<file path="src/rtl/iter_alu.sv">
// rtl/iter_alu.sv - registered EX-stage ALU with iterative multiply/divide and HI/LO
module iter_alu #(
  parameter int WIDTH     = 32,
  parameter bit MULDIV_EN = 1'b1
) (
  input  logic             W_clk,
  input  logic             W_rst_n,
  input  logic             W_valid,
  input  logic [3:0]       W_op_sel,
  input  logic [WIDTH-1:0] W_a,
  input  logic [WIDTH-1:0] W_b,
  input  logic             W_flush,
  output logic             R_ready,
  output logic             R_done,
  output logic [WIDTH-1:0] R_res,
  output logic [WIDTH-1:0] R_hi,
  output logic [WIDTH-1:0] R_lo
);

  localparam int SW = $clog2(WIDTH);
  localparam int CW = SW + 1;

  typedef enum logic [1:0] {S_IDLE, S_MUL, S_DIV} state_t;

  state_t           r_state;
  state_t           w_next_state;
  logic [CW-1:0]    r_cnt;

  // Working registers shared by MUL (product high/low, multiplicand)
  // and DIV (partial remainder, shifting quotient, divisor).
  logic [WIDTH-1:0] r_hi_w;
  logic [WIDTH-1:0] r_lo_w;
  logic [WIDTH-1:0] r_opnd;
  logic             r_neg_q;
  logic             r_neg_r;

  logic             w_accept;
  logic             w_op_md;
  logic             w_op_mul;
  logic             w_op_signed;
  logic             w_start_md;
  logic             w_last;
  logic             w_sign_a;
  logic             w_sign_b;
  logic [WIDTH-1:0] w_mag_a;
  logic [WIDTH-1:0] w_mag_b;
  logic [SW-1:0]    w_shamt;
  logic [WIDTH-1:0] w_alu_res;

  logic             w_mode_mul;
  logic [WIDTH-1:0] w_in_hi;
  logic [WIDTH-1:0] w_in_lo;
  logic [WIDTH-1:0] w_in_op;
  logic [WIDTH:0]   w_sum;
  logic [WIDTH:0]   w_shift;
  logic [WIDTH:0]   w_diff;
  logic [WIDTH-1:0] w_step_hi;
  logic [WIDTH-1:0] w_step_lo;

  logic [2*WIDTH-1:0] w_prod;
  logic [2*WIDTH-1:0] w_prod_fix;
  logic [WIDTH-1:0]   w_fin_hi;
  logic [WIDTH-1:0]   w_fin_lo;

  assign w_accept    = W_valid && R_ready && !W_flush;
  assign w_op_md     = (W_op_sel >= 4'd11) && (W_op_sel <= 4'd14);
  assign w_op_mul    = (W_op_sel == 4'd11) || (W_op_sel == 4'd12);
  assign w_op_signed = (W_op_sel == 4'd11) || (W_op_sel == 4'd13);
  assign w_start_md  = w_accept && w_op_md && MULDIV_EN;
  assign w_last      = (r_state != S_IDLE) && (r_cnt == CW'(1));
  assign w_shamt     = W_a[SW-1:0];

  assign w_sign_a = w_op_signed && W_a[WIDTH-1];
  assign w_sign_b = w_op_signed && W_b[WIDTH-1];
  assign w_mag_a  = w_sign_a ? -W_a : W_a;
  assign w_mag_b  = w_sign_b ? -W_b : W_b;

  // Single-cycle ALU result; mul/div and reserved opcodes yield zero here
  always_comb begin
    w_alu_res = '0;
    case (W_op_sel)
      4'd0:    w_alu_res = W_a + W_b;
      4'd1:    w_alu_res = W_a - W_b;
      4'd2:    w_alu_res = W_a & W_b;
      4'd3:    w_alu_res = W_a | W_b;
      4'd4:    w_alu_res[0] = $signed(W_a) < $signed(W_b);
      4'd5:    w_alu_res = W_a ^ W_b;
      4'd6:    w_alu_res = ~(W_a | W_b);
      4'd7:    w_alu_res[0] = W_a < W_b;
      4'd8:    w_alu_res = W_b << w_shamt;
      4'd9:    w_alu_res = W_b >> w_shamt;
      4'd10:   w_alu_res = $signed(W_b) >>> w_shamt;
      default: w_alu_res = '0;
    endcase
  end

  // One mul/div step; the accept edge runs the first step straight from the
  // operand magnitudes so the last step lands WIDTH-1 edges later
  always_comb begin
    w_mode_mul = w_start_md ? w_op_mul : (r_state == S_MUL);
    w_in_hi    = w_start_md ? '0 : r_hi_w;
    w_in_lo    = w_start_md ? w_mag_a : r_lo_w;
    w_in_op    = w_start_md ? w_mag_b : r_opnd;
    w_sum      = {1'b0, w_in_hi} + (w_in_lo[0] ? {1'b0, w_in_op} : '0);
    w_shift    = {w_in_hi, w_in_lo[WIDTH-1]};
    w_diff     = w_shift - {1'b0, w_in_op};
    if (w_mode_mul) begin
      w_step_hi = w_sum[WIDTH:1];
      w_step_lo = {w_sum[0], w_in_lo[WIDTH-1:1]};
    end else begin
      w_step_hi = w_diff[WIDTH] ? w_shift[WIDTH-1:0] : w_diff[WIDTH-1:0];
      w_step_lo = {w_in_lo[WIDTH-2:0], ~w_diff[WIDTH]};
    end
  end

  // Sign correction of the finished magnitude result
  always_comb begin
    w_prod     = {w_step_hi, w_step_lo};
    w_prod_fix = r_neg_q ? -w_prod : w_prod;
    if (r_state == S_MUL) begin
      w_fin_hi = w_prod_fix[2*WIDTH-1:WIDTH];
      w_fin_lo = w_prod_fix[WIDTH-1:0];
    end else begin
      w_fin_hi = r_neg_r ? -w_step_hi : w_step_hi;
      w_fin_lo = r_neg_q ? -w_step_lo : w_step_lo;
    end
  end

  // FSM state register
  always_ff @(posedge W_clk or negedge W_rst_n) begin
    if (!W_rst_n) r_state <= S_IDLE;
    else          r_state <= w_next_state;
  end

  // FSM next state: flush always wins, busy states leave on the last step
  always_comb begin
    w_next_state = r_state;
    if (W_flush) begin
      w_next_state = S_IDLE;
    end else begin
      case (r_state)
        S_IDLE:        if (w_start_md) w_next_state = w_op_mul ? S_MUL : S_DIV;
        S_MUL, S_DIV:  if (r_cnt == CW'(1)) w_next_state = S_IDLE;
        default:       w_next_state = S_IDLE;
      endcase
    end
  end

  // FSM output: ready only when no mul/div is in flight
  always_comb begin
    R_ready = (r_state == S_IDLE);
  end

  // Datapath: result, HI/LO, done pulse, counter and working registers
  always_ff @(posedge W_clk or negedge W_rst_n) begin
    if (!W_rst_n) begin
      R_res   <= '0;
      R_hi    <= '0;
      R_lo    <= '0;
      R_done  <= 1'b0;
      r_cnt   <= '0;
      r_hi_w  <= '0;
      r_lo_w  <= '0;
      r_opnd  <= '0;
      r_neg_q <= 1'b0;
      r_neg_r <= 1'b0;
    end else begin
      R_done <= 1'b0;
      if (W_flush) begin
        r_cnt <= '0;
      end else if (w_start_md) begin
        r_hi_w  <= w_step_hi;
        r_lo_w  <= w_step_lo;
        r_opnd  <= w_in_op;
        r_neg_q <= w_sign_a ^ w_sign_b;
        r_neg_r <= w_sign_a;
        r_cnt   <= CW'(WIDTH - 1);
      end else if (w_accept) begin
        R_res  <= w_alu_res;
        R_done <= 1'b1;
      end else if (r_state != S_IDLE) begin
        r_cnt <= r_cnt - CW'(1);
        if (w_last) begin
          R_hi   <= w_fin_hi;
          R_lo   <= w_fin_lo;
          R_res  <= w_fin_lo;
          R_done <= 1'b1;
        end else begin
          r_hi_w <= w_step_hi;
          r_lo_w <= w_step_lo;
        end
      end
    end
  end

endmodule

</file>
<file path="config.mk">
export PLATFORM = asap7
export DESIGN_NAME = iter_alu
export DESIGN_NICKNAME = d
export VERILOG_FILES = /design/src/rtl/iter_alu.sv
export SDC_FILE = /design/constraint.sdc
export NUM_CORES = 1
export LEC_CHECK = 0
export ABC_AREA = 0
export BUFFER_PORTS_ARGS = -buffer_cell BUFx2_ASAP7_75t_R
export CAP_MARGIN = 30
export CORE_MARGIN = 1.2
export CORE_UTILIZATION = 50
export CORNER = BC
export DETAILED_ROUTE_END_ITERATION = 6
export PLACE_DENSITY = 0.71
export SLEW_MARGIN = 15
export SYNTH_ARGS = -nofsm -noshare
export SYNTH_HDL_FRONTEND = slang
export SYNTH_SLANG_ARGS = --single-unit
</file>
<file path="constraint.sdc">
# times in ps, capacitances in fF
create_clock -name W_clk -period 1080 [get_ports W_clk]
set_input_delay 108 -clock W_clk [delete_from_list [all_inputs] [get_ports W_clk]]
set_output_delay 108 -clock W_clk [all_outputs]
set_load 1 [all_outputs]
</file>
==> impl_metrics.py, run 1 <==
metrics = {
    "synth": {
        "syn_avg_cell_area_sq_um": 0.116,
        "synth_area_sq_um": 453,
        "yosysUniqueCellTypes": 50,
        "synthTopCellsByArea": "DFFASRHQNx1, AO21x1, XNOR2x2",
        "ys_seq_area_frac": 0.170,
        "synthFlopType": "DFFASRHQNx1",
        "yosysTopAreaCell": "DFFASRHQNx1",
        "synth_top_area_frac": 0.170,
        "synth-seq-cells": 203,
        "netlist_instances": 3921,
        "synthArstFlopShare": 1.00,
        "yosys_warnings": 1,
    },
    "floorplan": {
        "rows": 110,
        "die_h_um": 32.5,
        "fp.dieW_um": 32.5,
        "io_pins": 170,
        "core_area_sq_um": 892,
        "start_util": 0.508,
        "die-area_sq_mm": 0.00106,
    },
    "layout": {
        "final_util": 0.524,
        "syn_to_final_growth_pct": 2.99,
        "final_area_sq_um": 467,
        "final_common_cell": "AO21x1",
        "nets": 4094,
        "antenna_cells": 0,
        "drive_above_1_share": 0.362,
        "final_cell_mix": "AO21x1, INVx1, AND2x2",
    },
    "sta": {
        "setup_tns_ps": 0,
        "fin_ws_ps": 151,
        "drv_slew": 36,
        "tightest_slew_ps": 347,
        "setup_viol": 0,
        "hold_violations": 0,
        "rsz0062_at_grt": "false",
        "fin_crit_sh": 0.860,
        "fin_crit_ps": 929,
        "fmax_mhz": 1080,
        "slew_headroom": -0.0858,
        "finClkSkew_ps": 7.72,
    },
    "power": {
        "p_seq_frac": 0.168,
        "power_density_mw_per_mm2": 6590,
        "clkPwrFrac": 0.073,
        "power.leakage_nw": 291,
        "combPwrFrac": 0.758,
        "ir_drop_v": 0.00241,
        "sw_frac_of_total": 0.453,
        "power.net_switching_mw": 1.39,
        "p_int_mw": 1.68,
        "p_total_mw": 3.08,
    },
    "clock_tree": {
        "cts_tree": "built",
        "path_clk_slew_ps": 15,
        "clk_path_buf_depth": 3,
        "htreeDepth": 1,
        "ctsResizeCount": 0,
        "cts_buffers": 13,
        "postCtsSetupBuffers": 0,
        "cts-root-buf": "BUFx8",
        "insertion_delay_ps": 68,
        "hold_buffers": 0,
        "cts.sinks": 203,
    },
    "drt": {
        "wl_per_cell_um": 3.38,
        "via_per_inst": 9.25,
        "routedLengthm2_um": 4850,
        "wl_m4_um": 2570,
        "drt-total-wl_um": 14500,
        "ant_nets": 0,
        "detailroute.wirelength.m3_um": 6640,
        "drc": 0,
        "dr_total_vias": 39800,
        "drt-pass1-iter-count": 4,
        "drt_iter0_drc": 1314,
    },
    "critical_path": {
        "end_kind": "flip-flop",
        "crit-reg2reg-launch": "r_state[1]",
        "crit_arrival_ps": 978,
        "critical_path_class": "input pin to flip-flop",
        "critPathLaunchType": "input pin",
        "critical_path_required_ps": 1129,
        "crit_fanout": 91,
        "critPathLaunch": "W_op_sel[2]",
    },
    "placement": {
        "dp_slack_ps": 200,
        "hpwl_um": 11200,
        "placedInstanceArea_sq_um": 462,
        "io_buffers": 169,
        "finalWeightedCongestion": 0.658,
    },
    "global_routing": {
        "grt_pass1_wl_um": 20700,
        "gr-total-overflow": 0,
        "grt_max_degree": 112,
        "grt.total_usage": 0.156,
        "grt_pass1_vias": 33000,
    },
    "status": {
        "status": "finished with violations",
        "violations": "max-slew violations",
    },
    "worst_hold_path": {
        "min_from": "R_lo[0]",
        "hold_path.class": "flip-flop to flip-flop",
    },
    "job": {
        "max_cap_violations": 0,
    },
}
[path summary, 6_finish.rpt]
path,endpoint,slack (ps),depth (start not counted)
setup / recovery,R_hi[30],151,19
hold / removal,R_lo[0],40,1
setup reg to reg,R_hi[30],220,18
hold reg to reg,R_lo[0],40,1
max in group asynchronous,R_lo[28],849,2
min in group asynchronous,r_cnt[2],57,1
[cells by family after synthesis]
group,count (synthesis),share of synthesized area
AOI/OAI and AO/OA,1376,0.352
and+or+nand+nor,1374,0.278
buffers and inverters,617,0.0814
xor gates and xnor gates,253,0.0895
DFF,203,0.170
adders and majority gates,97,0.0287
other,1,0.0000965
[synth_stat cells, types with 39 or more instances]
cell type and count:
OR3x1 170, AND4x1 58, INVx1 301, AO221x1 78, AOI21x1 97, OAI21x1 79, AND3x1 131, DFFASRHQNx1 203
AO21x1 504, BUFx2 288, XNOR2x2 190, NOR2x1 221, NAND2x1 272, AO31x2 39, OR2x2 109, OA211x2 155
AND2x2 275, XOR2x2 63, OA31x2 55, OR4x1 54, OA21x2 223, MAJx2 93
[critical path, cell delays in order]
cell and delay (ps):
BUFx2 33, INVx1 48, XNOR2x2 68, OR3x4 67, BUFx6f 63, NAND2x1 37
AO21x1 25, NOR2x1 16, AND4x1 20, OA21x2 28, OR3x1 83, AND2x2 51
AOI221x1 28, AND3x2 34, AND4x1 38, AND5x1 37, AND3x1 19, OR4x1 14
AO31x2 15
[routing by layer]
metal / GRT usage / vias to the layer above / share of wire
M7: 0 / - / 0
M1: - / 13900 / -
M3: 0.300 / 3830 / 0.46
M4: 0.0688 / 304 / 0.18
M5: 0.0310 / 10 / 0.031
M6: 0 / 0 / 0.0012
M2: 0.365 / 21800 / 0.33
[layout make-up]
cell class	count	area, sq um
Sequential cell	203	77.0
Timing Repair Buffer	196	15.3
Clock inverter	7	0.948
Clock buffer	15	4.04
Multi-Input combinational cell	3100	340
Tap cell	276	8.05
Fill cell	4976	425
Inverter	301	13.2
Tie cell	203	8.88
[flip-flops by register name (all words and copies together), names as in the netlist]
register / count
R_lo: 32
R_res: 32
r_lo_w: 32
r_state: 2
R_done: 1
r_neg_q: 1
r_neg_r: 1
R_hi: 32
r_cnt: 6
r_opnd: 32
r_hi_w: 32
[through the flow]
stage               instances  hold WS [ps]
floorplan                4123          38.1
CTS                      4300          41.0
global route             4301          41.8
global placement         4278          39.7
finish                   4301          40.3
detailed placement       4278          40.9
[power groups by stage]
stage | logic [mW] | registers (mW) | clock network, mW
after detailed placement | 2.30 | 0.521 | 0
after global placement | 2.29 | 0.522 | 0
after floorplan | 2.01 | 0.492 | 0
after CTS | 2.30 | 0.516 | 0.226
final | 2.33 | 0.518 | 0.226
after global routing | 2.40 | 0.523 | 0.234
Note: power is estimated with default switching activity, not from simulation.
==> run 2: changes to the inputs <==
--- a/config.mk
+++ b/config.mk
@@ -13,6 +13,8 @@
 export CORNER = BC
 export DETAILED_ROUTE_END_ITERATION = 6
 export PLACE_DENSITY = 0.71
+export RECOVER_POWER = 50
+export SKIP_LAST_GASP = 1
 export SLEW_MARGIN = 15
 export SYNTH_ARGS = -nofsm -noshare
 export SYNTH_HDL_FRONTEND = slang
==> impl_metrics.py, run 2 (synthesis results as in run 1) <==
metrics = {
    "drt": {
        "via_per_inst": 9.22,
        "dr_total_vias": 39700,
        "wl_per_cell_um": 3.38,
        "drt-total-wl_um": 14500,
        "drc": 0,
        "routedLengthm2_um": 4800,
        "routed.top_layer": "M6",
        "detailroute.wirelength.m3_um": 6650,
        "drt_iter0_drc": 1279,
        "wl_m4_um": 2610,
        "drt-pass1-iter-count": 5,
        "ant_nets": 0,
    },
    "critical_path": {
        "crit_fanout": 91,
        "critical_path_class": "input pin to flip-flop",
        "critPathLaunchType": "input pin",
        "crit_arrival_ps": 954,
        "end_kind": "flip-flop",
        "critical_path_required_ps": 1129,
    },
    "power": {
        "power_density_mw_per_mm2": 6590,
        "ir_drop_v": 0.00241,
        "p_total_mw": 3.08,
        "power.leakage_nw": 291,
    },
    "placement": {
        "io_buffers": 169,
        "dp.cells": 4278,
        "placedInstanceArea_sq_um": 462,
        "finalWeightedCongestion": 0.658,
        "hpwl_um": 11200,
    },
    "sta": {
        "slew_headroom": -0.210,
        "drv_slew": 108,
        "fmax_mhz": 1110,
        "setup_tns_ps": 0,
        "rsz0062_at_grt": "false",
        "setup_viol": 0,
        "fin_crit_sh": 0.838,
        "fin_crit_ps": 905,
        "finClkSkew_ps": 7.89,
        "tightest_slew_ps": 387,
        "hold_violations": 0,
    },
    "clock_tree": {
        "cts-root-buf": "BUFx8",
        "cts_buffers": 13,
        "htreeDepth": 1,
        "insertion_delay_ps": 69,
        "hold_buffers": 0,
        "cts_tree": "built",
        "path_clk_slew_ps": 15,
        "clk_path_buf_depth": 3,
        "cts.sinks": 203,
        "ctsResizeCount": 0,
        "postCtsSetupBuffers": 0,
    },
    "layout": {
        "antenna_cells": 0,
        "layout.cells.non_filler": 4301,
        "final_common_cell": "AO21x1",
        "drive_above_1_share": 0.362,
        "nets": 4094,
        "final_cell_mix": "AO21x1, INVx1, AND2x2",
        "syn_to_final_growth_pct": 2.96,
        "final_area_sq_um": 467,
    },
    "floorplan": {
        "die-area_sq_mm": 0.00106,
        "start_util": 0.508,
        "fp.dieW_um": 32.5,
        "core_area_sq_um": 892,
        "io_pins": 170,
        "die_h_um": 32.5,
        "rows": 110,
    },
    "global_routing": {
        "gr-total-overflow": 0,
        "grt_max_degree": 112,
        "grt_pass1_vias": 33000,
        "grt.total_usage": 0.156,
        "grt_pass1_wl_um": 20700,
    },
    "status": {
        "status": "finished with violations",
        "violations": "max-slew violations",
    },
    "job": {
        "max_cap_violations": 0,
    },
    "worst_hold_path": {
        "hold_path.class": "flip-flop to flip-flop",
    },
}
-- run 2: cell count changes in the layout (fill, tap and decap cells not counted) --
cell	delta
BUFx2	+3
BUFx6f	-1
BUFx3	-1
BUFx4	-1
-- run 2: path summary, 6_finish.rpt --
kind | slack [ps] | cells after the start | start | endpoint
max | 175 | 19 | W_op_sel[2] | R_hi[30]
min | 40 | 1 | R_lo[0] | R_lo[0]
max reg2reg | 242 | 18 | r_state[1] | R_hi[30]
min reg2reg | 40 | 1 | R_lo[0] | R_lo[0]
max in group asynchronous | 741 | 2 | W_rst_n | R_lo[28]
min in group asynchronous | 79 | 1 | W_rst_n | r_cnt[2]
-- run 2: worst max-delay path, stage by stage --
cell and delay [ps]:
BUFx2 32, INVx1 47, XNOR2x2 69, OR3x4 70, BUFx6f 59, NAND2x1 37
AO21x1 25, NOR2x1 16, AND4x1 20, OA21x2 28, OR3x1 84, AND2x2 51
AOI221x1 28, AND3x2 33, AND4x1 38, AND5x1 37, AND3x1 19, OR4x1 14
AO31x2 15
-- run 2: power by group --
part           leakage [nW]  switching [mW]  internal [mW]
Clock                  4.63           0.115          0.110
Combinational           262            1.18           1.16
Sequential             24.2           0.101          0.418
Total                   291            1.39           1.68
-- run 2: final cells by class --
class / count / area [sq um]
inverter: 301 / 13.2
fill: 4979 / 425
sequential: 203 / 77.0
multi-input combinational: 3100 / 340
tap: 276 / 8.05
clock buffer: 15 / 4.04
clock inverter: 7 / 0.948
timing repair buffer: 196 / 15.2
tie: 203 / 8.88
-- run 2: routing by layer --
| layer | GRT usage | vias to the layer above |
|---|---|---|
| M7 | 0 | - |
| M6 | 0 | 0 |
| M5 | 0.0310 | 9 |
| M4 | 0.0688 | 326 |
| M3 | 0.300 | 3849 |
| M2 | 0.365 | 21600 |
| M1 | - | 13900 |
-- run 2: metrics by stage --
stage | hold slack, ps | setup slack, ps | util
2_1_floorplan | 38.1 | 326 | -
3_3_place_gp | 39.7 | 208 | 0.518
3_5_place_dp | 40.9 | 200 | 0.518
4_1_cts | 41.0 | 264 | 0.523
5_1_grt | 41.8 | 184 | 0.524
6_report | 40.3 | 175 | 0.524
==> run 3: changes to the inputs <==
--- a/config.mk
+++ b/config.mk
@@ -12,7 +12,7 @@
 export CORE_UTILIZATION = 50
 export CORNER = BC
 export DETAILED_ROUTE_END_ITERATION = 6
-export PLACE_DENSITY = 0.71
+export PLACE_DENSITY = 0.74
 export RECOVER_POWER = 50
 export SKIP_LAST_GASP = 1
 export SLEW_MARGIN = 15
==> constraint.sdc (replaced) <==
# times in ps, capacitances in fF
create_clock -name W_clk -period 730 [get_ports W_clk]
set_input_delay 73 -clock W_clk [delete_from_list [all_inputs] [get_ports W_clk]]
set_output_delay 73 -clock W_clk [all_outputs]
set_load 1 [all_outputs]
==> impl_metrics.py, run 3 (synthesis results as in run 1) <==
metrics = {
    "drt": {
        "ant_nets": 0,
        "detailroute.wirelength.m3_um": 6610,
        "wl_m4_um": 2860,
        "drt-pass1-iter-count": 5,
        "dr_total_vias": 40400,
        "wl_per_cell_um": 3.35,
        "drt-total-wl_um": 14500,
        "drc": 0,
        "via_per_inst": 9.30,
        "drt_iter0_drc": 1294,
        "routedLengthm2_um": 4630,
    },
    "floorplan": {
        "fp.dieW_um": 32.5,
        "core_area_sq_um": 892,
        "die-area_sq_mm": 0.00106,
        "rows": 110,
        "io_pins": 170,
        "start_util": 0.508,
        "die_h_um": 32.5,
    },
    "layout": {
        "final_common_cell": "AO21x1",
        "layout.cells.non_filler": 4343,
        "antenna_cells": 0,
        "final_util": 0.529,
        "multiInputGateArea_sq_um": 340,
        "nets": 4136,
        "seq_area_sq_um": 77.0,
        "syn_to_final_growth_pct": 4.04,
        "final_area_sq_um": 472,
        "final_cell_mix": "AO21x1, INVx1, AND2x2",
        "n_fill_cell": 4848,
        "drive_above_1_share": 0.369,
    },
    "global_routing": {
        "grt_max_degree": 112,
        "grt_pass1_vias": 32900,
        "grt_pass1_wl_um": 20600,
        "gr-total-overflow": 0,
        "grt.total_usage": 0.156,
    },
    "status": {
        "status": "finished with violations",
        "violations": "max-slew violations",
    },
    "sta": {
        "fmax_mhz": 1530,
        "whs_ps": 36.2,
        "rsz0062_at_grt": "false",
        "tightest_slew_ps": 359,
        "fin_crit_sh": 0.893,
        "slew_headroom": -0.123,
        "drv_slew": 50,
        "setup_tns_ps": 0,
        "fin_ws_ps": 78.1,
        "hold_violations": 0,
        "finClkSkew_ps": 9.71,
        "setup_viol": 0,
        "fin_crit_ps": 652,
    },
    "critical_path": {
        "crit_arrival_ps": 706,
        "critical_path_class": "flip-flop to flip-flop",
        "rr_worst_depth": 20,
        "critPathLaunchType": "flip-flop",
        "end_kind": "flip-flop",
        "crit_end": "R_hi[31]",
        "crit_chain": "NAND2x1, BUFx3, OR3x2, BUFx6f, OR4x1, BUFx3, AND2x2, OR4x1, AO22x1, OR5x1, AOI21x1, OA31x2, OAI21x1, AND3x1, OAI21x1, AND4x1, AND2x2, AND5x2, OA21x2, OA31x2",
        "critPathLaunch": "r_state[0]",
        "r2r_slack_ps": 78,
        "slowest_stage": "OR4x1",
        "crit_fanout": 26,
        "max_stage_delay_ps": 55,
        "crit-reg2reg-launch": "r_state[0]",
        "critical_path_required_ps": 784,
        "crit-reg2reg-capture": "R_hi[31]",
    },
    "clock_tree": {
        "ctsResizeCount": 0,
        "hold_buffers": 0,
        "postCtsSetupBuffers": 0,
        "cts.sinks": 203,
        "insertion_delay_ps": 69,
        "cts_buffers": 14,
        "cts-root-buf": "BUFx8",
        "cts_tree": "built",
        "clk_path_buf_depth": 3,
        "htreeDepth": 1,
        "path_clk_slew_ps": 15,
    },
    "placement": {
        "dp.cells": 4319,
        "hpwl_um": 11400,
        "dp_slack_ps": 52.8,
        "placedInstanceArea_sq_um": 466,
        "finalWeightedCongestion": 0.684,
        "io_buffers": 169,
    },
    "power": {
        "power.leakage_nw": 296,
        "p_total_mw": 4.60,
        "power_density_mw_per_mm2": 9760,
        "ir_drop_v": 0.00431,
    },
    "job": {
        "max_cap_violations": 0,
    },
    "worst_hold_path": {
        "hold_path.class": "input pin to flip-flop",
    },
}
[run 3: cell types whose count changed in the layout (fill, tap and decap cells not counted), sizes merged]
cell	delta
BUF	+42
CKINVDC	+2
INV	-2
[run 3: how the worst min path moves through the flow]
stage              from    endpoint  slack [ps]  cells past startpoint
2_1_floorplan   R_lo[0]     R_lo[0]          38                      1
3_3_place_gp   R_lo[27]    R_lo[27]          40                      1
3_5_place_dp   R_lo[27]    R_lo[27]          40                      1
4_1_cts         W_rst_n  r_hi_w[10]          21                      1
5_1_grt         W_flush  r_state[0]          36                      3
6_report        W_flush  r_state[0]          36                      3
[run 3: routing by layer]
layer  vias to the layer above  part of all wire  track usage
M5                          26             0.028       0.0269
M1                       14000                 -            -
M2                       21800              0.32        0.363
M6                           2            0.0018     0.000926
M3                        4248              0.45        0.299
M7                           -           0.00014            0
M4                         352              0.20       0.0741
[run 3: power breakdown]
part,switching [mW],internal [mW]
Sequential,0.148,0.618
Clock,0.176,0.187
Combinational,1.76,1.71
[run 3: layout make-up]
class	count	share of cell area
multi-input combinational	3100	0.720
clock buffer	16	0.00977
sequential	203	0.163
timing repair buffer	237	0.0404
tie	203	0.0188
inverter	301	0.0279
clock inverter	7	0.00300
tap	276	0.0171
[run 3: worst max-delay path, delay by kind of cell, from the launching register on]
kind / cells / cell delay [ps]
AND/OR/NAND/NOR: 10 / 329
AO/OA/AOI/OAI: 7 / 144
buffers and inverters: 3 / 72
flip-flops: 1 / 52
